Note: the PDK is modified. The flow below ran on IHP SG13G2 with a modified .lib file, in which the cells' delays, pin capacitances and power were randomly rescaled. The results are therefore not those of the original IHP SG13G2. The other PDK files (.lef, .gds, wire RC) are unchanged.

--- src/rtl/matrix_pixel_fetch.sv ---
// HUB75 pixel fetch: reads top/bottom RGB565 pixels from a double-buffered framebuffer and emits
// the current brightness-plane bits. Define MATRIX_FETCH_GAMMA_EN to add a registered gamma stage.
module matrix_pixel_fetch #(
  parameter int COL_WIDTH    = 6,
  parameter int ROW_WIDTH    = 4,
  parameter int BRIGHT_WIDTH = 6
) (
  input  logic                               clk_in,
  input  logic                               reset,
  input  logic                               pixel_load_en,
  input  logic [COL_WIDTH-1:0]               column_address,
  input  logic [ROW_WIDTH-1:0]               row_address,
  input  logic [BRIGHT_WIDTH-1:0]            brightness_mask,
  output logic [COL_WIDTH+ROW_WIDTH+1:0]     ram_rd_addr_top,
  output logic [COL_WIDTH+ROW_WIDTH+1:0]     ram_rd_addr_bot,
  input  logic [15:0]                        ram_rd_data_top,
  input  logic [15:0]                        ram_rd_data_bot,
  output logic [2:0]                         rgb_top,
  output logic [2:0]                         rgb_bot,
  output logic                               rgb_valid,
  input  logic                               swap_req,
  output logic                               swap_ack,
  output logic                               display_bank
);

  typedef enum logic [1:0] {IDLE, PEND, DONE} state_t;

  state_t                            state_q, state_d;
  logic                              bank_q, bank_d;
  logic                              ack_q, ack_d;
  logic                              fb;
  logic [COL_WIDTH+ROW_WIDTH+1:0]    addr_top_q, addr_bot_q;
  logic                              vld_p0_q, vld_p1_q;
  logic [BRIGHT_WIDTH-1:0]           mask_p0_q, mask_p1_q;
  logic [2:0]                        rgb_top_q, rgb_bot_q;
  logic                              rgb_valid_q;
  logic [17:0]                       px_top_fin, px_bot_fin;
  logic [BRIGHT_WIDTH-1:0]           mask_fin;
  logic                              vld_fin;

  // Widen RGB565 to three 6-bit channels, replicating the MSB into the new LSB of R and B.
  function automatic logic [17:0] expand565(input logic [15:0] p);
    return {p[15:11], p[15], p[10:5], p[4:0], p[4]};
  endfunction

  function automatic logic [2:0] plane3(input logic [17:0] px, input logic [BRIGHT_WIDTH-1:0] m);
    return {|(px[17:12] & m), |(px[11:6] & m), |(px[5:0] & m)};
  endfunction

`ifdef MATRIX_FETCH_GAMMA_EN
  logic                              vld_p2_q;
  logic [BRIGHT_WIDTH-1:0]           mask_p2_q;
  logic [17:0]                       px_top_p2_q, px_bot_p2_q;

  function automatic logic [5:0] gamma6(input logic [5:0] c);
    logic [11:0] sq;
    sq = 12'(c) * 12'(c) + 12'(c);
    return sq[11:6];
  endfunction

  function automatic logic [17:0] gamma18(input logic [17:0] px);
    return {gamma6(px[17:12]), gamma6(px[11:6]), gamma6(px[5:0])};
  endfunction
`endif

  // Last fetch of the last row on plane 0 closes the frame.
  assign fb = pixel_load_en
           && (column_address == {COL_WIDTH{1'b1}})
           && (row_address == {ROW_WIDTH{1'b1}})
           && (brightness_mask == BRIGHT_WIDTH'(1));

  always_ff @(posedge clk_in or negedge reset) begin
    if (!reset) begin
      state_q <= IDLE;
      bank_q  <= 1'b0;
      ack_q   <= 1'b0;
    end else begin
      state_q <= state_d;
      bank_q  <= bank_d;
      ack_q   <= ack_d;
    end
  end

  always_comb begin
    state_d = state_q;
    case (state_q)
      IDLE:    if (swap_req) state_d = fb ? DONE : PEND;
      PEND:    if (!swap_req) state_d = IDLE;
               else if (fb) state_d = DONE;
      DONE:    if (!swap_req) state_d = IDLE;
      default: state_d = IDLE;
    endcase
  end

  // The FB pixel is addressed from the old bank; the toggle lands on the same edge.
  always_comb begin
    ack_d  = (state_q != DONE) && swap_req && fb;
    bank_d = bank_q ^ ack_d;
  end

  // Stage S0: address, mask and valid capture
  always_ff @(posedge clk_in or negedge reset) begin
    if (!reset) begin
      addr_top_q <= '0;
      addr_bot_q <= '0;
      vld_p0_q   <= 1'b0;
      mask_p0_q  <= '0;
      vld_p1_q   <= 1'b0;
      mask_p1_q  <= '0;
`ifdef MATRIX_FETCH_GAMMA_EN
      vld_p2_q   <= 1'b0;
      mask_p2_q  <= '0;
`endif
    end else begin
      vld_p0_q <= pixel_load_en;
      if (pixel_load_en) begin
        addr_top_q <= {bank_q, 1'b0, row_address, column_address};
        addr_bot_q <= {bank_q, 1'b1, row_address, column_address};
        mask_p0_q  <= brightness_mask;
      end
      // Stage S1: RAM read in flight
      vld_p1_q  <= vld_p0_q;
      mask_p1_q <= mask_p0_q;
`ifdef MATRIX_FETCH_GAMMA_EN
      // Stage S2: gamma LUT registered
      vld_p2_q  <= vld_p1_q;
      mask_p2_q <= mask_p1_q;
`endif
    end
  end

`ifdef MATRIX_FETCH_GAMMA_EN
  always_ff @(posedge clk_in) begin
    px_top_p2_q <= gamma18(expand565(ram_rd_data_top));
    px_bot_p2_q <= gamma18(expand565(ram_rd_data_bot));
  end

  always_comb begin
    px_top_fin = px_top_p2_q;
    px_bot_fin = px_bot_p2_q;
    mask_fin   = mask_p2_q;
    vld_fin    = vld_p2_q;
  end
`else
  always_comb begin
    px_top_fin = expand565(ram_rd_data_top);
    px_bot_fin = expand565(ram_rd_data_bot);
    mask_fin   = mask_p1_q;
    vld_fin    = vld_p1_q;
  end
`endif

  // Output stage: plane select; colour bits hold between fetches
  always_ff @(posedge clk_in or negedge reset) begin
    if (!reset) begin
      rgb_top_q   <= 3'b000;
      rgb_bot_q   <= 3'b000;
      rgb_valid_q <= 1'b0;
    end else begin
      rgb_valid_q <= vld_fin;
      if (vld_fin) begin
        rgb_top_q <= plane3(px_top_fin, mask_fin);
        rgb_bot_q <= plane3(px_bot_fin, mask_fin);
      end
    end
  end

  assign ram_rd_addr_top = addr_top_q;
  assign ram_rd_addr_bot = addr_bot_q;
  assign rgb_top         = rgb_top_q;
  assign rgb_bot         = rgb_bot_q;
  assign rgb_valid       = rgb_valid_q;
  assign swap_ack        = ack_q;
  assign display_bank    = bank_q;

endmodule

--- config.mk ---
export PLATFORM = ihp-sg13g2
export DESIGN_NAME = matrix_pixel_fetch
export DESIGN_NICKNAME = d
export VERILOG_FILES = /design/src/rtl/matrix_pixel_fetch.sv
export SDC_FILE = /design/constraint.sdc
export NUM_CORES = 1
export LEC_CHECK = 0
export ABC_AREA = 0
export BUFFER_PORTS_ARGS = -buffer_cell sg13g2_buf_2
export CORE_AREA = 25 25 105 108
export DETAILED_ROUTE_END_ITERATION = 7
export DIE_AREA = 0 0 130 133
export LIB_FILES = /design/modified/sg13g2_stdcell_typ_1p20V_25C.lib
export PLACE_DENSITY = 0.78
export SLEW_MARGIN = 30
export SYNTH_ARGS = -nofsm -noshare
export SYNTH_HDL_FRONTEND = slang
export SYNTH_SLANG_ARGS = --single-unit
--- constraint.sdc ---
create_clock -name clk_in -period 1.63 [get_ports clk_in]
set_input_delay 0.2445 -clock clk_in [delete_from_list [all_inputs] [get_ports clk_in]]
set_output_delay 0.2445 -clock clk_in [all_outputs]
set_load 0.1 [all_outputs]
--- ihp-sg13g2_excerpts/config.mk ---
# From ihp-sg13g2/config.mk (excerpt)
# A value set with ?= is a default, which the design's own settings replace.
export DONT_USE_CELLS += \
sg13g2_lgcp_1 \
sg13g2_sighold \
sg13g2_slgcp_1 \
sg13g2_dfrbp_2
export MIN_ROUTING_LAYER    ?= Metal2
export MAX_ROUTING_LAYER    ?= Metal5
--- ihp-sg13g2_excerpts/tech.lef ---
# From ihp-sg13g2/lef/sg13g2_tech.lef (excerpt)
LAYER Metal2
  TYPE ROUTING ;
  DIRECTION VERTICAL ;
  PITCH 0.48 ;
  WIDTH 0.20 ;
END Metal2
LAYER Metal3
  TYPE ROUTING ;
  DIRECTION HORIZONTAL ;
  PITCH 0.42 ;
  WIDTH 0.20 ;
END Metal3
LAYER Metal4
  TYPE ROUTING ;
  DIRECTION VERTICAL ;
  PITCH 0.48 ;
  WIDTH 0.20 ;
END Metal4
LAYER Metal5
  TYPE ROUTING ;
  DIRECTION HORIZONTAL ;
  PITCH 0.42 ;
  WIDTH 0.20 ;
END Metal5
# From ihp-sg13g2/lef/sg13g2_stdcell.lef (excerpt)
SITE CoreSite
  CLASS CORE ;
  SIZE 0.48 BY 3.78 ;
END CoreSite
--- ihp-sg13g2_excerpts/setRC.tcl ---
# From ihp-sg13g2/setRC.tcl (excerpt)
# kohm/um and pF/um, for estimates until the routed wires are extracted.
set_layer_rc -layer Metal2 -resistance 2.53519E-03 -capacitance 1.69121E-04
set_layer_rc -layer Metal3 -resistance 1.54329E-03 -capacitance 1.82832E-04
set_layer_rc -layer Metal4 -resistance 6.31424E-04 -capacitance 1.66454E-04
set_layer_rc -layer Metal5 -resistance 6.84051E-04 -capacitance 8.57431E-05
set_wire_rc -signal -resistance 2.07259E-03 -capacitance 1.73072E-04
set_wire_rc -clock -resistance 2.48603E-03 -capacitance 1.44812E-04
--- ihp-sg13g2_excerpts/modified/cells.lib ---
/* modified .lib: these are not the original PDK's values */
/* Excerpt of the modified library that the flow read. Cells: for some kinds of gate, the type with
   the most instances after synthesis of the first run. Some cells of the worst setup path after
   layout of the first run are included. Delay tables are given for some arcs of that path, cut to
   the rows and columns near its slews and loads. Further tables are examples, with their first few
   index points only. Other cells, attributes and tables are omitted. */
/* /design/modified/sg13g2_stdcell_typ_1p20V_25C.lib (modified) */
library (sg13g2_stdcell_typ_1p20V_25C) {
  delay_model : table_lookup;
  capacitive_load_unit (1,pf);
  leakage_power_unit : "1pW";
  time_unit : "1ns";
  voltage_unit : "1V";
  nom_voltage : 1.2;
  power_lut_template (POWER_7x7ds1) {
    variable_1 : input_transition_time;
    variable_2 : total_output_net_capacitance;
  }
  lu_table_template (TIMING_DELAY_7x7ds1) {
    variable_1 : input_net_transition;
    variable_2 : total_output_net_capacitance;
  }
  power_lut_template (passive_POWER_7x1ds1) {
    variable_1 : input_transition_time;
  }
  cell (sg13g2_a22oi_1) {
    area : 10.8486;
    cell_leakage_power : 230.516;
    pin (Y) {
      direction : "output";
      function : "!((A1*A2)+(B1*B2))";
      max_capacitance : 0.3;
      timing () {
        related_pin : "A1";
        timing_sense : negative_unate;
        timing_type : combinational;
        cell_rise (TIMING_DELAY_7x7ds1) {
          index_1 ("0.0186, 0.0966");
          index_2 ("0.001, 0.0234, 0.039");
          values ( \
            "0.110854, 0.380377, 0.565269", \
            "0.168157, 0.448655, 0.634311" \
          );
        }
      }
      internal_power () {
        related_pin : "B2";
        rise_power (POWER_7x7ds1) {
          index_1 ("0.0186, 0.0966");
          index_2 ("0.001, 0.0234, 0.039");
          values ( \
            "0.00360572, 0.0039462, 0.00392977", \
            "0.00323674, 0.00363113, 0.00371532" \
          );
        }
      }
    }
    pin (A1) {
      direction : "input";
      capacitance : 0.00384848;
    }
    pin (A2) {
      direction : "input";
      capacitance : 0.00383866;
    }
    pin (B1) {
      direction : "input";
      capacitance : 0.00376696;
    }
    pin (B2) {
      direction : "input";
      capacitance : 0.00373908;
    }
  }
  cell (sg13g2_and4_1) {
    area : 14.5152;
    cell_leakage_power : 177.734;
    pin (X) {
      direction : "output";
      function : "(A*B*C*D)";
      max_capacitance : 0.3;
      timing () {
        related_pin : "A";
        timing_sense : positive_unate;
        timing_type : combinational;
        cell_rise (TIMING_DELAY_7x7ds1) {
          index_1 ("0.0186, 0.0966");
          index_2 ("0.001, 0.0234");
          values ( \
            "0.197982, 0.342171", \
            "0.250316, 0.395699" \
          );
        }
      }
    }
    pin (A) {
      direction : "input";
      capacitance : 0.00236977;
    }
    pin (B) {
      direction : "input";
      capacitance : 0.00249579;
    }
    pin (C) {
      direction : "input";
      capacitance : 0.00249119;
    }
    pin (D) {
      direction : "input";
      capacitance : 0.00249915;
    }
  }
  cell (sg13g2_buf_1) {
    area : 7.2576;
    cell_leakage_power : 135.69;
    pin (X) {
      direction : "output";
      function : "A";
      max_capacitance : 0.3;
    }
    pin (A) {
      direction : "input";
      capacitance : 0.00233129;
    }
  }
  cell (sg13g2_buf_2) {
    area : 9.072;
    pin (X) {
      direction : "output";
      function : "A";
      max_capacitance : 0.6;
      timing () {
        related_pin : "A";
        timing_sense : positive_unate;
        timing_type : combinational;
        cell_rise (TIMING_DELAY_7x7ds1) {
          index_1 ("0.0966, 0.174");
          index_2 ("0.078, 0.1296, 0.216");
          values ( \
            "0.360601, 0.48499, 0.692875", \
            "0.405188, 0.529731, 0.737689" \
          );
        }
      }
    }
    pin (A) {
      direction : "input";
      capacitance : 0.00269784;
    }
  }
  cell (sg13g2_dfrbpq_1) {
    area : 48.9888;
    cell_leakage_power : 954.665;
    pin (Q) {
      direction : "output";
      function : "IQ";
      max_capacitance : 0.3;
      timing () {
        related_pin : "CLK";
        timing_sense : non_unate;
        timing_type : rising_edge;
        cell_rise (TIMING_DELAY_7x7ds1) {
          index_1 ("0.0186, 0.0966");
          index_2 ("0.001, 0.0234");
          values ( \
            "0.228216, 0.323472", \
            "0.283069, 0.379165" \
          );
        }
      }
    }
    pin (CLK) {
      direction : "input";
      capacitance : 0.00312974;
      internal_power () {
        rise_power (passive_POWER_7x1ds1) {
          index_1 ("0.0186, 0.0966");
          values ( \
            "0.00850604, 0.00820859" \
          );
        }
      }
    }
    pin (D) {
      direction : "input";
      capacitance : 0.00160417;
    }
    pin (RESET_B) {
      direction : "input";
      capacitance : 0.00574793;
    }
    ff (IQ,IQN) {
      clear : "RESET_B'";
      clocked_on : "CLK";
      next_state : "D";
    }
  }
  cell (sg13g2_inv_1) {
    area : 5.4432;
    cell_leakage_power : 80.0141;
    pin (Y) {
      direction : "output";
      function : "!(A)";
      max_capacitance : 0.3;
      timing () {
        related_pin : "A";
        timing_sense : negative_unate;
        timing_type : combinational;
        cell_rise (TIMING_DELAY_7x7ds1) {
          index_1 ("0.0186, 0.0966");
          index_2 ("0.001, 0.0234, 0.039");
          values ( \
            "0.0238551, 0.0984804, 0.148639", \
            "0.0462067, 0.14776, 0.199917" \
          );
        }
      }
    }
    pin (A) {
      direction : "input";
      capacitance : 0.00306817;
    }
  }
  cell (sg13g2_mux2_1) {
    area : 18.144;
    cell_leakage_power : 413.85;
    pin (X) {
      direction : "output";
      function : "(!S*A0)+(S*A1)";
      max_capacitance : 0.3;
      timing () {
        related_pin : "A0";
        timing_sense : positive_unate;
        timing_type : combinational;
        cell_rise (TIMING_DELAY_7x7ds1) {
          index_1 ("0.0186, 0.0966");
          index_2 ("0.001, 0.0234");
          values ( \
            "0.104202, 0.197346", \
            "0.151042, 0.244625" \
          );
        }
      }
      internal_power () {
        related_pin : "S";
        rise_power (POWER_7x7ds1) {
          index_1 ("0.0186, 0.0966");
          index_2 ("0.001, 0.0234");
          values ( \
            "0.00698911, 0.00728217", \
            "0.00691878, 0.00719698" \
          );
        }
      }
    }
    pin (A0) {
      direction : "input";
      capacitance : 0.00344788;
    }
    pin (A1) {
      direction : "input";
      capacitance : 0.00357692;
    }
    pin (S) {
      direction : "input";
      capacitance : 0.00626238;
    }
  }
  cell (sg13g2_nand4_1) {
    area : 10.8864;
    cell_leakage_power : 171.239;
    pin (Y) {
      direction : "output";
      function : "!(A*B*C*D)";
      max_capacitance : 0.3;
      timing () {
        related_pin : "A";
        timing_sense : negative_unate;
        timing_type : combinational;
        cell_rise (TIMING_DELAY_7x7ds1) {
          index_1 ("0.0186, 0.0966, 0.174");
          index_2 ("0.001, 0.0234, 0.039");
          values ( \
            "0.0318876, 0.10618, 0.156767", \
            "0.0614546, 0.156778, 0.208892", \
            "0.0761338, 0.197126, 0.255053" \
          );
        }
      }
    }
    pin (A) {
      direction : "input";
      capacitance : 0.00312942;
    }
    pin (B) {
      direction : "input";
      capacitance : 0.00328127;
    }
    pin (C) {
      direction : "input";
      capacitance : 0.00330169;
    }
    pin (D) {
      direction : "input";
      capacitance : 0.00326928;
    }
  }
  cell (sg13g2_nor4_2) {
    area : 21.7728;
    cell_leakage_power : 249.419;
    pin (Y) {
      direction : "output";
      function : "!(A+B+C+D)";
      max_capacitance : 0.6;
      timing () {
        related_pin : "A";
        timing_sense : negative_unate;
        timing_type : combinational;
        cell_rise (TIMING_DELAY_7x7ds1) {
          index_1 ("0.0186, 0.0966, 0.174");
          index_2 ("0.001, 0.0468");
          values ( \
            "0.185711, 0.64481", \
            "0.228222, 0.68824", \
            "0.256034, 0.720862" \
          );
        }
      }
    }
    pin (A) {
      direction : "input";
      capacitance : 0.00610441;
    }
    pin (B) {
      direction : "input";
      capacitance : 0.00606019;
    }
    pin (C) {
      direction : "input";
      capacitance : 0.00601238;
    }
    pin (D) {
      direction : "input";
      capacitance : 0.00586601;
    }
  }
  cell (sg13g2_o21ai_1) {
    area : 9.072;
    cell_leakage_power : 198.825;
    pin (Y) {
      direction : "output";
      function : "!((A1+A2)*B1)";
      max_capacitance : 0.3;
      timing () {
        related_pin : "A1";
        timing_sense : negative_unate;
        timing_type : combinational;
        cell_rise (TIMING_DELAY_7x7ds1) {
          index_1 ("0.0186, 0.0966, 0.174");
          index_2 ("0.001, 0.0234");
          values ( \
            "0.0815466, 0.272825", \
            "0.116325, 0.312359", \
            "0.138938, 0.346193" \
          );
        }
      }
    }
    pin (A1) {
      direction : "input";
      capacitance : 0.00397843;
    }
    pin (A2) {
      direction : "input";
      capacitance : 0.00394191;
    }
    pin (B1) {
      direction : "input";
      capacitance : 0.00378736;
    }
  }
  cell (sg13g2_or2_1) {
    area : 9.072;
    cell_leakage_power : 157.406;
    pin (X) {
      direction : "output";
      function : "(A+B)";
      max_capacitance : 0.3;
      timing () {
        related_pin : "A";
        timing_sense : positive_unate;
        timing_type : combinational;
        cell_rise (TIMING_DELAY_7x7ds1) {
          index_1 ("0.0186, 0.0966");
          index_2 ("0.001, 0.0234, 0.039");
          values ( \
            "0.0884957, 0.192075, 0.260265", \
            "0.146843, 0.251244, 0.319517" \
          );
        }
      }
    }
    pin (A) {
      direction : "input";
      capacitance : 0.00239469;
    }
    pin (B) {
      direction : "input";
      capacitance : 0.00222821;
    }
  }
  cell (sg13g2_tielo) {
    area : 7.2576;
    cell_leakage_power : 70.5746;
    pin (L_LO) {
      direction : "output";
      function : "0";
    }
  }
  cell (sg13g2_xor2_1) {
    area : 14.5152;
    cell_leakage_power : 199.602;
    pin (X) {
      direction : "output";
      function : "(A^B)";
      max_capacitance : 0.3;
      timing () {
        related_pin : "A";
        timing_sense : non_unate;
        timing_type : combinational;
        cell_rise (TIMING_DELAY_7x7ds1) {
          index_1 ("0.0186, 0.0966");
          index_2 ("0.001, 0.0234, 0.039");
          values ( \
            "0.101009, 0.327947, 0.483377", \
            "0.150224, 0.384879, 0.540814" \
          );
        }
      }
    }
    pin (A) {
      direction : "input";
      capacitance : 0.00568782;
    }
    pin (B) {
      direction : "input";
      capacitance : 0.00508425;
    }
  }
}
# results with the modified .lib
### Use of the excerpt's cells after synthesis of the first run

Instances and area:

| cell | number | total area (um^2) |
|---|---|---|
| dfrbpq_1 | 37 | 1812.6 |
| mux2_1 | 17 | 308.4 |
| a22oi_1 | 14 | 151.9 |
| buf_1 | 14 | 101.6 |
| o21ai_1 | 11 | 99.8 |
| nand4_1 | 8 | 87.1 |
| inv_1 | 6 | 32.7 |
| and4_1 | 2 | 29.0 |
| nor4_2 | 1 | 21.8 |
| xor2_1 | 1 | 14.5 |
| or2_1 | 1 | 9.1 |
| tielo | 1 | 7.3 |
| types not in the excerpt (8) | 9 | 123.4 |
| total | 122 | 2799.1 |

### Worst setup path after layout of the first run, arc by arc

With extracted wires. A load is pins plus wire; the timer also models wire resistance, so a delay can differ from the table's value at that load.

| launch | value |
|---|---|
| path kind | reg-to-output |
| clock arrival at the launching flip-flop | 0.4285 ns |

Arc by arc:

| cell | arc | transitions | input wire delay (ns) | input slew (ns) | fanout | output load (pF) | arc delay (ns) | arrival at the output (ns) |
|---|---|---|---|---|---|---|---|---|
| dfrbpq_1 | CLK -> Q | rise -> rise | 0.0000 | 0.0745 | 3 | 0.0201 | 0.3490 | 0.7776 |
| buf_2 | A -> X | rise -> rise | 0.0004 | 0.1300 | 1 | 0.1060 | 0.4462 | 1.2241 |

| end of the path | value |
|---|---|
| arrival time | 1.2259 ns |
| required time | 1.3855 ns |
| setup slack | 0.1596 ns |

# results with the modified .lib
==> flow_metrics.py, run 1 <==
metrics = {
    "timing": {
        "relSlewSlack_pct": 82.9,
        "period_share_pct": 90.2,
        "worstMarginPinSlew_ns": 0.429,
        "whs_ns": 0.108,
        "hold_viol": 0,
        "skew_ns": 0.00333,
        "timing.setup.tns_ns": 0,
        "period_minus_slack_ns": 1.47,
        "slew_violations": 0,
        "drv_fanout": 0,
        "grt_setup_unrepaired": "no",
        "fmax_mhz": 680,
        "setup_violations": 0,
    },
    "min_path": {
        "min_from": "column_address[5]",
        "hp-class": "in2reg",
    },
    "floorplan": {
        "tapCellCount": 0,
        "coreArea_um2": 6290,
        "rows": 21,
        "die-area_um2": 17300,
        "start_util_pct": 44.5,
        "die_h_um": 133,
        "ios": 85,
        "chipWidth_um": 130,
    },
    "clocking": {
        "cts_setup_buffers": 0,
        "clk_pin_slew_ns": 0.08,
        "clock-sinks": 37,
        "cts_buffer_depth": 2,
        "ctsResizeCount": 0,
        "clock_latency_ns": 0.43,
        "cts_tree": "built",
        "htreeDepth": 3,
        "numCtsBuffers": 9,
        "ctsHoldBuffers": 0,
        "root_buffer": "buf_4",
    },
    "critical_path": {
        "worst-path-buf-inv": 1,
        "path_class": "reg2out",
        "crit_path_max_fanout": 3,
        "r2r_start": "mask_fin[3]",
        "critPathMaxStageDelay_ns": 0.45,
        "crit_family": "buffers and inverters",
        "crit_required_ns": 1.39,
        "end_kind": "output pin",
        "cp-startpoint": "display_bank",
        "cpMaxStageDelayCell": "buf_2",
        "worstPathArrival_ns": 1.23,
        "cp-start-kind": "register",
        "reg2reg_slack_ns": 0.45,
        "crit_chain": "buf_2",
    },
    "layout": {
        "final_area_um2": 3720,
        "finalNetCount": 271,
        "final_cell_mix": "buf_2, dfrbpq_1, mux2_1",
        "drive_gt1_share_pct": 45.5,
        "layout_commonest_cell": "buf_2",
        "syn_to_final_growth_pct": 33.0,
        "fillers": 333,
        "n_antenna_cell": 0,
        "fin_util_pct": 59.2,
    },
    "routing": {
        "dr_total_vias": 1193,
        "drtIter0Drc": 53,
        "wl_metal3_mm": 3.73,
        "first_pass_iters": 4,
        "wl_metal2_mm": 2.87,
        "post-route-drc-count": 0,
        "metal4_length_um": 51,
        "vias_per_cell": 5.42,
        "ant_nets": 0,
        "wl_per_cell_um": 30.2,
        "drt-total-wl_mm": 6.65,
    },
    "pwr": {
        "power_density_nw_per_um2": 477,
        "p_leak_nw": 243,
        "power.internal_mw": 1.21,
        "combPwrFrac_pct": 22.9,
        "p_seq_share_pct": 57.4,
        "p_sw_share_pct": 32.0,
        "p_total_mw": 1.78,
        "vdd_drop_max_uv": 2730,
        "pwr-share-clk_pct": 19.7,
        "switchingPower_uw": 568,
    },
    "global_routing": {
        "antenna_found_initial": 0,
        "track_usage_pct": 5.33,
        "grt_first_pass_wirelength_mm": 9.68,
        "grt_max_degree": 9,
        "grt_pass1_vias": 1323,
        "grt_overflow": 0,
    },
    "placed_design": {
        "place_area_um2": 3580,
        "port_buffers": 83,
        "place_congestion": 0.604,
        "hpwl_mm": 5.73,
    },
    "synthesis": {
        "synth-seq-cells": 37,
        "ys_types": 20,
        "synthFlopType": "dfrbpq_1",
        "synth_area_um2": 2800,
        "seq_area_frac_synth_pct": 64.8,
        "synth.net_count": 174,
        "ys_warn_count": 1,
        "postSynthCellCount": 122,
        "avgSynthCellArea_um2": 22.9,
    },
    "run": {
        "drv_cap": 0,
    },
    "status": {
        "status": "complete, no violations",
    },
}
## through the flow
step,setup slack [ns],cells
finish,0.160,220
CTS,0.125,220
detailed placement,-0.200,208
global route,0.0635,220
global placement,-0.0308,207
floorplan,0.117,122
## final cells by class
cell class / count / area [um2] / share of cell area [%]
Sequential cell: 37 / 1810 / 48.7
Inverter: 7 / 43.5 / 1.17
Timing Repair Buffer: 101 / 924 / 24.8
Multi-Input combinational cell: 62 / 789 / 21.2
Clock inverter: 3 / 16.3 / 0.439
Tie cell: 1 / 7.26 / 0.195
Clock buffer: 9 / 131 / 3.51
## metal layers
metal	part of all wire [%]	GRT usage, %	up-vias
Metal1	-	-	656
Metal2	43	11.1	527
Metal3	56	10.2	10
Metal4	0.77	0.0799	0
Metal5	0	0	-
## power groups by stage
stage / clock network [mW] / logic (mW) / registers, mW
after floorplan: 0 / 0.164 / 1.18
after global placement: 0 / 0.405 / 1.03
after detailed placement: 0 / 0.411 / 1.04
after CTS: 0.368 / 0.411 / 1.02
after global routing: 0.409 / 0.426 / 1.02
final: 0.350 / 0.408 / 1.02
## path summary, 6_finish.rpt
check | depth (start not counted) | to
setup / recovery | 1 | display_bank
hold / removal | 2 | ram_rd_addr_bot[5]
setup reg to reg | 4 | rgb_top[2]
hold reg to reg | 0 | vld_fin
max in group asynchronous | 2 | rgb_top[0]
min in group asynchronous | 1 | state_q[0]
## worst register-to-register path, stage delays in order (launching register included)
cell      delay (ns)
dfrbpq_1        0.39
a22oi_1         0.30
nand4_1         0.19
o21ai_1         0.09
inv_1           0.06
## state kept, by name, indices dropped and copies added (netlist names)
register and count:
rgb_bot 3, vld_p0_q 1, state_q 2, rgb_valid 1, vld_fin 1, display_bank 1
mask_fin 6, rgb_top 3, ram_rd_addr_bot 12, swap_ack 1, mask_p0_q 6
## Yosys cell counts (2+ instances only)
master     n  area (um2)
inv_1      6        32.7
dfrbpq_1  37        1810
buf_1     14         102
nand4_1    8        87.1
nand2b_1   2        18.1
a22oi_1   14         152
o21ai_1   11        99.8
and4_1     2        29.0
mux2_1    17         308
## cell families after synthesis
logic type	after synthesis	share of synthesized area, %
xor gates and xnor gates	1	0.519
muxes	17	11.0
DFF	37	64.8
other	1	0.259
and+or+nand+nor	18	7.32
AOI/OAI and AO/OA	26	9.32
buffers and inverters	22	6.81
Note: power is estimated with default switching activity, not from simulation.
==> inputs of run 2 (changes only) <==
--- a/config.mk
+++ b/config.mk
@@ -8,6 +8,7 @@
 export ABC_AREA = 0
 export BUFFER_PORTS_ARGS = -buffer_cell sg13g2_buf_2
 export CORE_AREA = 25 25 105 108
+export CTS_BUF_LIST = sg13g2_buf_16
 export DETAILED_ROUTE_END_ITERATION = 7
 export DIE_AREA = 0 0 130 133
 export LIB_FILES = /design/modified/sg13g2_stdcell_typ_1p20V_25C.lib
# results with the modified .lib
==> run 2 against run 1 <==
Net effect: core utilization grew 4.4 points; clock skew shrank 0.0016 ns; worst setup slack lost 0.0083 ns; sequential power is essentially flat; clock-buffer cell count is the same; sequential cell count is the same; combinational power is essentially flat; maximum frequency shrank 0.56%; critical endpoint is now ram_rd_addr_bot[1]; largest cell class unchanged; highest routed layer unchanged.
==> flow_metrics.py, run 2 (synthesis gave the netlist of run 1 again) <==
metrics = {
    "clocking": {
        "cts_buffer_depth": 2,
        "cts_setup_buffers": 0,
        "clk_pin_slew_ns": 0.04,
        "numCtsBuffers": 9,
        "clock-sinks": 37,
        "ctsHoldBuffers": 0,
        "root_buffer": "buf_16",
        "htreeDepth": 3,
        "ctsResizeCount": 0,
        "cts_tree": "built",
        "clock_latency_ns": 0.30,
    },
    "min_path": {
        "hp-class": "in2reg",
    },
    "critical_path": {
        "crit_path_max_fanout": 8,
        "path_class": "in2reg",
        "end_kind": "register",
        "cp-start-kind": "input port",
        "worstPathArrival_ns": 1.61,
        "crit_required_ns": 1.76,
    },
    "timing": {
        "timing.setup.tns_ns": 0,
        "relSlewSlack_pct": 83.1,
        "slew_violations": 0,
        "hold_viol": 0,
        "whs_ns": 0.246,
        "skew_ns": 0.00177,
        "worstMarginPinSlew_ns": 0.424,
        "period_share_pct": 90.7,
        "setup_violations": 0,
        "period_minus_slack_ns": 1.48,
        "fmax_mhz": 676,
        "setup_ws_ns": 0.151,
        "grt_setup_unrepaired": "no",
        "drv_fanout": 0,
    },
    "routing": {
        "dr_total_vias": 1202,
        "first_pass_iters": 3,
        "wl_per_cell_um": 30.2,
        "drtIter0Drc": 49,
        "drt-total-wl_mm": 6.63,
        "post-route-drc-count": 0,
        "vias_per_cell": 5.46,
        "ant_nets": 0,
    },
    "run": {
        "drv_cap": 0,
    },
    "floorplan": {
        "start_util_pct": 44.5,
        "chipWidth_um": 130,
        "rows": 21,
        "coreArea_um2": 6290,
        "die_h_um": 133,
        "tapCellCount": 0,
        "ios": 85,
        "die-area_um2": 17300,
    },
    "layout": {
        "largest_reg_flops": 12,
        "drive_gt1_share_pct": 45.5,
        "n_antenna_cell": 0,
        "layout_commonest_cell": "buf_2",
        "fin_util_pct": 63.6,
        "syn_to_final_growth_pct": 42.9,
        "final_cell_mix": "buf_2, dfrbpq_1, mux2_1",
        "finalNetCount": 271,
    },
    "global_routing": {
        "grt_first_pass_wirelength_mm": 9.71,
        "antenna_found_initial": 0,
        "grt_overflow": 0,
        "track_usage_pct": 5.28,
        "grt_pass1_vias": 1325,
        "grt_max_degree": 9,
    },
    "placed_design": {
        "dp_slack_ns": -0.200,
        "place_congestion": 0.604,
        "hpwl_mm": 5.73,
        "port_buffers": 83,
    },
    "pwr": {
        "p_leak_nw": 235,
        "power_density_nw_per_um2": 570,
        "vdd_drop_max_uv": 1340,
    },
    "status": {
        "status": "complete, no violations",
    },
}
-- run 2: changes by cell type in the layout (fill, tap and decap cells not counted) --
| cell | delta |
|---|---|
| buf_4 | -9 |
| buf_16 | +9 |
-- run 2: cell type report --
class,count,area (um2)
Fill cell,306,2290
Sequential cell,37,1810
Timing Repair Buffer,101,924
Multi-Input combinational cell,62,789
Clock buffer,9,408
Inverter,7,43.5
Clock inverter,3,16.3
Tie cell,1,7.26
-- run 2: metrics by stage --
| step | std cells | power (mW) | cell area [um2] |
|---|---|---|---|
| after detailed placement | 208 | 1.45 | 3580 |
| after global placement | 207 | 1.44 | 3570 |
| after CTS | 220 | 2.30 | 4000 |
| final | 220 | 2.28 | 4000 |
| after global routing | 220 | 2.37 | 4000 |
| after floorplan | 122 | 1.34 | 2820 |
-- run 2: metal layers --
layer   track usage (%)  vias to the layer above  wire [um]
Metal4           0.0799                        0         62
Metal2             10.9                      538       2850
Metal3             10.2                        6       3730
Metal1                -                      658          -
Metal5                0                        -          0
-- run 2: path summary, 6_finish.rpt --
check,startpoint,to,slack (ns),cells after the start
worst min-delay path,column_address[5],ram_rd_addr_bot[5],0.25,2
min in group asynchronous,reset,state_q[0],0.38,1
max in group asynchronous,reset,rgb_top[0],0.67,2
worst min register to register,vld_p0_q,vld_fin,0.29,0
worst max-delay path,pixel_load_en,ram_rd_addr_bot[1],0.15,5
worst max register to register,mask_fin[3],rgb_top[2],0.46,4
-- run 2: worst max-delay path: stages --
cell    delay, ns
buf_2        0.12
buf_1        0.27
buf_8        0.24
buf_1        0.40
mux2_1       0.33
-- run 2: report_power, final --
part	switching [mW]	internal (mW)
combinational	0.318	0.0896
clock	0.306	0.539
sequential	0.0406	0.985
==> inputs of run 3 (changes only) <==
--- a/config.mk
+++ b/config.mk
@@ -6,13 +6,15 @@
 export NUM_CORES = 1
 export LEC_CHECK = 0
 export ABC_AREA = 0
-export BUFFER_PORTS_ARGS = -buffer_cell sg13g2_buf_2
-export CORE_AREA = 25 25 105 108
+export BUFFER_PORTS_ARGS = -buffer_cell sg13g2_buf_1
+export CELL_PAD_IN_SITES_DETAIL_PLACEMENT = 2
+export CELL_PAD_IN_SITES_GLOBAL_PLACEMENT = 2
+export CORE_AREA = 25 25 123 126
 export CTS_BUF_LIST = sg13g2_buf_16
 export DETAILED_ROUTE_END_ITERATION = 7
-export DIE_AREA = 0 0 130 133
+export DIE_AREA = 0 0 148 151
 export LIB_FILES = /design/modified/sg13g2_stdcell_typ_1p20V_25C.lib
-export PLACE_DENSITY = 0.78
+export PLACE_DENSITY_LB_ADDON = 0.1
 export SLEW_MARGIN = 30
 export SYNTH_ARGS = -nofsm -noshare
 export SYNTH_HDL_FRONTEND = slang
# results with the modified .lib
==> run 3 against run 2 <==
Net effect: core utilization decreased by 18 points; final cell count increased by 2.7%; sequential power about the same; highest routed layer unchanged.
==> flow_metrics.py, run 3 (synthesis gave the netlist of run 1 again) <==
metrics = {
    "critical_path": {
        "worstPathArrival_ns": 1.46,
        "path_class": "in2reg",
        "crit_required_ns": 1.74,
        "reg2regPathDepth": 4,
        "end_kind": "register",
        "crit_path_max_fanout": 2,
        "cp-start-kind": "input port",
    },
    "global_routing": {
        "antenna_found_initial": 0,
        "grt_overflow": 0,
        "grt_max_degree": 9,
        "metal2_usage_pct": 12.3,
        "grt_pass1_vias": 1492,
        "grt_use_metal4_pct": 0,
        "grt_first_pass_wirelength_mm": 11.7,
        "grt_use_metal3_pct": 8.66,
        "track_usage_pct": 5.12,
        "busiest_layer": "Metal2",
    },
    "pwr": {
        "p_seq_share_pct": 44.1,
        "pwr-share-clk_pct": 36.1,
        "power.internal_mw": 1.67,
        "vdd_drop_max_uv": 6130,
        "combPwrFrac_pct": 19.7,
        "p_sw_share_pct": 29.5,
        "power_density_nw_per_um2": 537,
        "switchingPower_uw": 697,
        "p_total_mw": 2.37,
        "p_leak_nw": 457,
    },
    "clocking": {
        "clock_latency_ns": 0.31,
        "clk_pin_slew_ns": 0.04,
        "cts_setup_buffers": 0,
        "htreeDepth": 3,
        "numCtsBuffers": 9,
        "ctsHoldBuffers": 0,
        "ctsResizeCount": 0,
        "root_buffer": "buf_16",
        "cts_buffer_depth": 2,
        "cts_tree": "built",
        "clock-sinks": 37,
    },
    "routing": {
        "metal4_length_um": 25,
        "drt-total-wl_mm": 7.92,
        "wl_per_cell_um": 35.0,
        "drtIter0Drc": 66,
        "wl_metal2_mm": 3.95,
        "vias_per_cell": 5.65,
        "first_pass_iters": 4,
        "dr_total_vias": 1276,
        "ant_nets": 0,
        "post-route-drc-count": 0,
        "wl_metal3_mm": 3.95,
    },
    "layout": {
        "final_cell_mix": "buf_1, dfrbpq_1, buf_8",
        "drive_gt1_share_pct": 22.1,
        "n_antenna_cell": 0,
        "multi_input_area_um2": 789,
        "seqCellArea_um2": 1810,
        "layout_commonest_cell": "buf_1",
        "finalNetCount": 277,
        "syn_to_final_growth_pct": 57.3,
        "largest_reg_flops": 12,
        "fillers": 597,
        "final_area_um2": 4400,
        "layout.cells.non_filler": 226,
    },
    "run": {
        "drv_cap": 0,
    },
    "timing": {
        "setup_violations": 0,
        "slew_violations": 0,
        "grt_setup_unrepaired": "no",
        "skew_ns": 0.00287,
        "drv_fanout": 0,
        "period_share_pct": 82.4,
        "period_minus_slack_ns": 1.34,
        "hold_viol": 0,
        "relSlewSlack_pct": 82.0,
        "fmax_mhz": 745,
        "worstMarginPinSlew_ns": 0.451,
        "setup_ws_ns": 0.287,
        "timing.setup.tns_ns": 0,
    },
    "floorplan": {
        "chipWidth_um": 148,
        "ios": 85,
        "die-area_um2": 22300,
        "tapCellCount": 0,
        "die_h_um": 151,
        "start_util_pct": 29.2,
        "coreArea_um2": 9580,
        "rows": 26,
    },
    "placed_design": {
        "hpwl_mm": 6.81,
        "place_area_um2": 3980,
        "dp_slack_ns": -0.102,
        "place_congestion": 0.618,
        "port_buffers": 83,
        "place_inst": 214,
    },
    "min_path": {
        "hp-class": "in2reg",
        "min_path_cells": 2,
    },
    "status": {
        "status": "complete, no violations",
    },
}
==> run 3: cell types whose count changed in the layout (fill, tap and decap cells not counted) <==
cell	previous run	this run
buf_8	2	33
buf_2	87	6
buf_1	12	68
==> run 3: critical path: stages <==
cell,delay (ns)
buf_1,0.11
nand4_1,0.19
nor4_2,0.31
and4_1,0.40
xor2_1,0.20
==> run 3: area by class of cell <==
type | count | area share, %
timing repair buffer | 107 | 30.1
sequential | 37 | 41.2
tie | 1 | 0.165
clock inverter | 3 | 0.371
clock buffer | 9 | 9.27
multi-input combinational | 62 | 17.9
inverter | 7 | 0.989
==> run 3: layer usage <==
metal	vias to the layer above	part of all wire, %
Metal5	-	0
Metal4	0	0.32
Metal3	4	50
Metal2	598	50
Metal1	674	-
==> run 3: metrics by stage <==
stage          hold slack [ns]  utilization, %
4_1_cts                  0.235            46.0
5_1_grt                  0.245            46.0
3_3_place_gp             0.274            41.5
3_5_place_dp             0.281            41.5
2_1_floorplan            0.272               -
6_report                 0.251            46.0
==> run 3: worst paths after layout <==
path / start / slack, ns / endpoint
worst max-delay path: row_address[1] / 0.29 / display_bank
worst min-delay path: column_address[5] / 0.25 / ram_rd_addr_bot[5]
worst max register to register: mask_fin[3] / 0.47 / rgb_bot[1]
worst min register to register: vld_p0_q / 0.29 / vld_fin
max in group asynchronous: reset / 0.62 / ram_rd_addr_bot[0]
min in group asynchronous: reset / 0.55 / ram_rd_addr_bot[3]
==> run 3: power groups by stage <==
stage / registers, mW / logic [mW] / clock network [mW]
2_1_floorplan: 1.18 / 0.164 / 0
3_3_place_gp: 1.05 / 0.465 / 0
3_5_place_dp: 1.06 / 0.473 / 0
4_1_cts: 1.05 / 0.474 / 0.879
5_1_grt: 1.05 / 0.490 / 0.916
6_report: 1.04 / 0.466 / 0.855
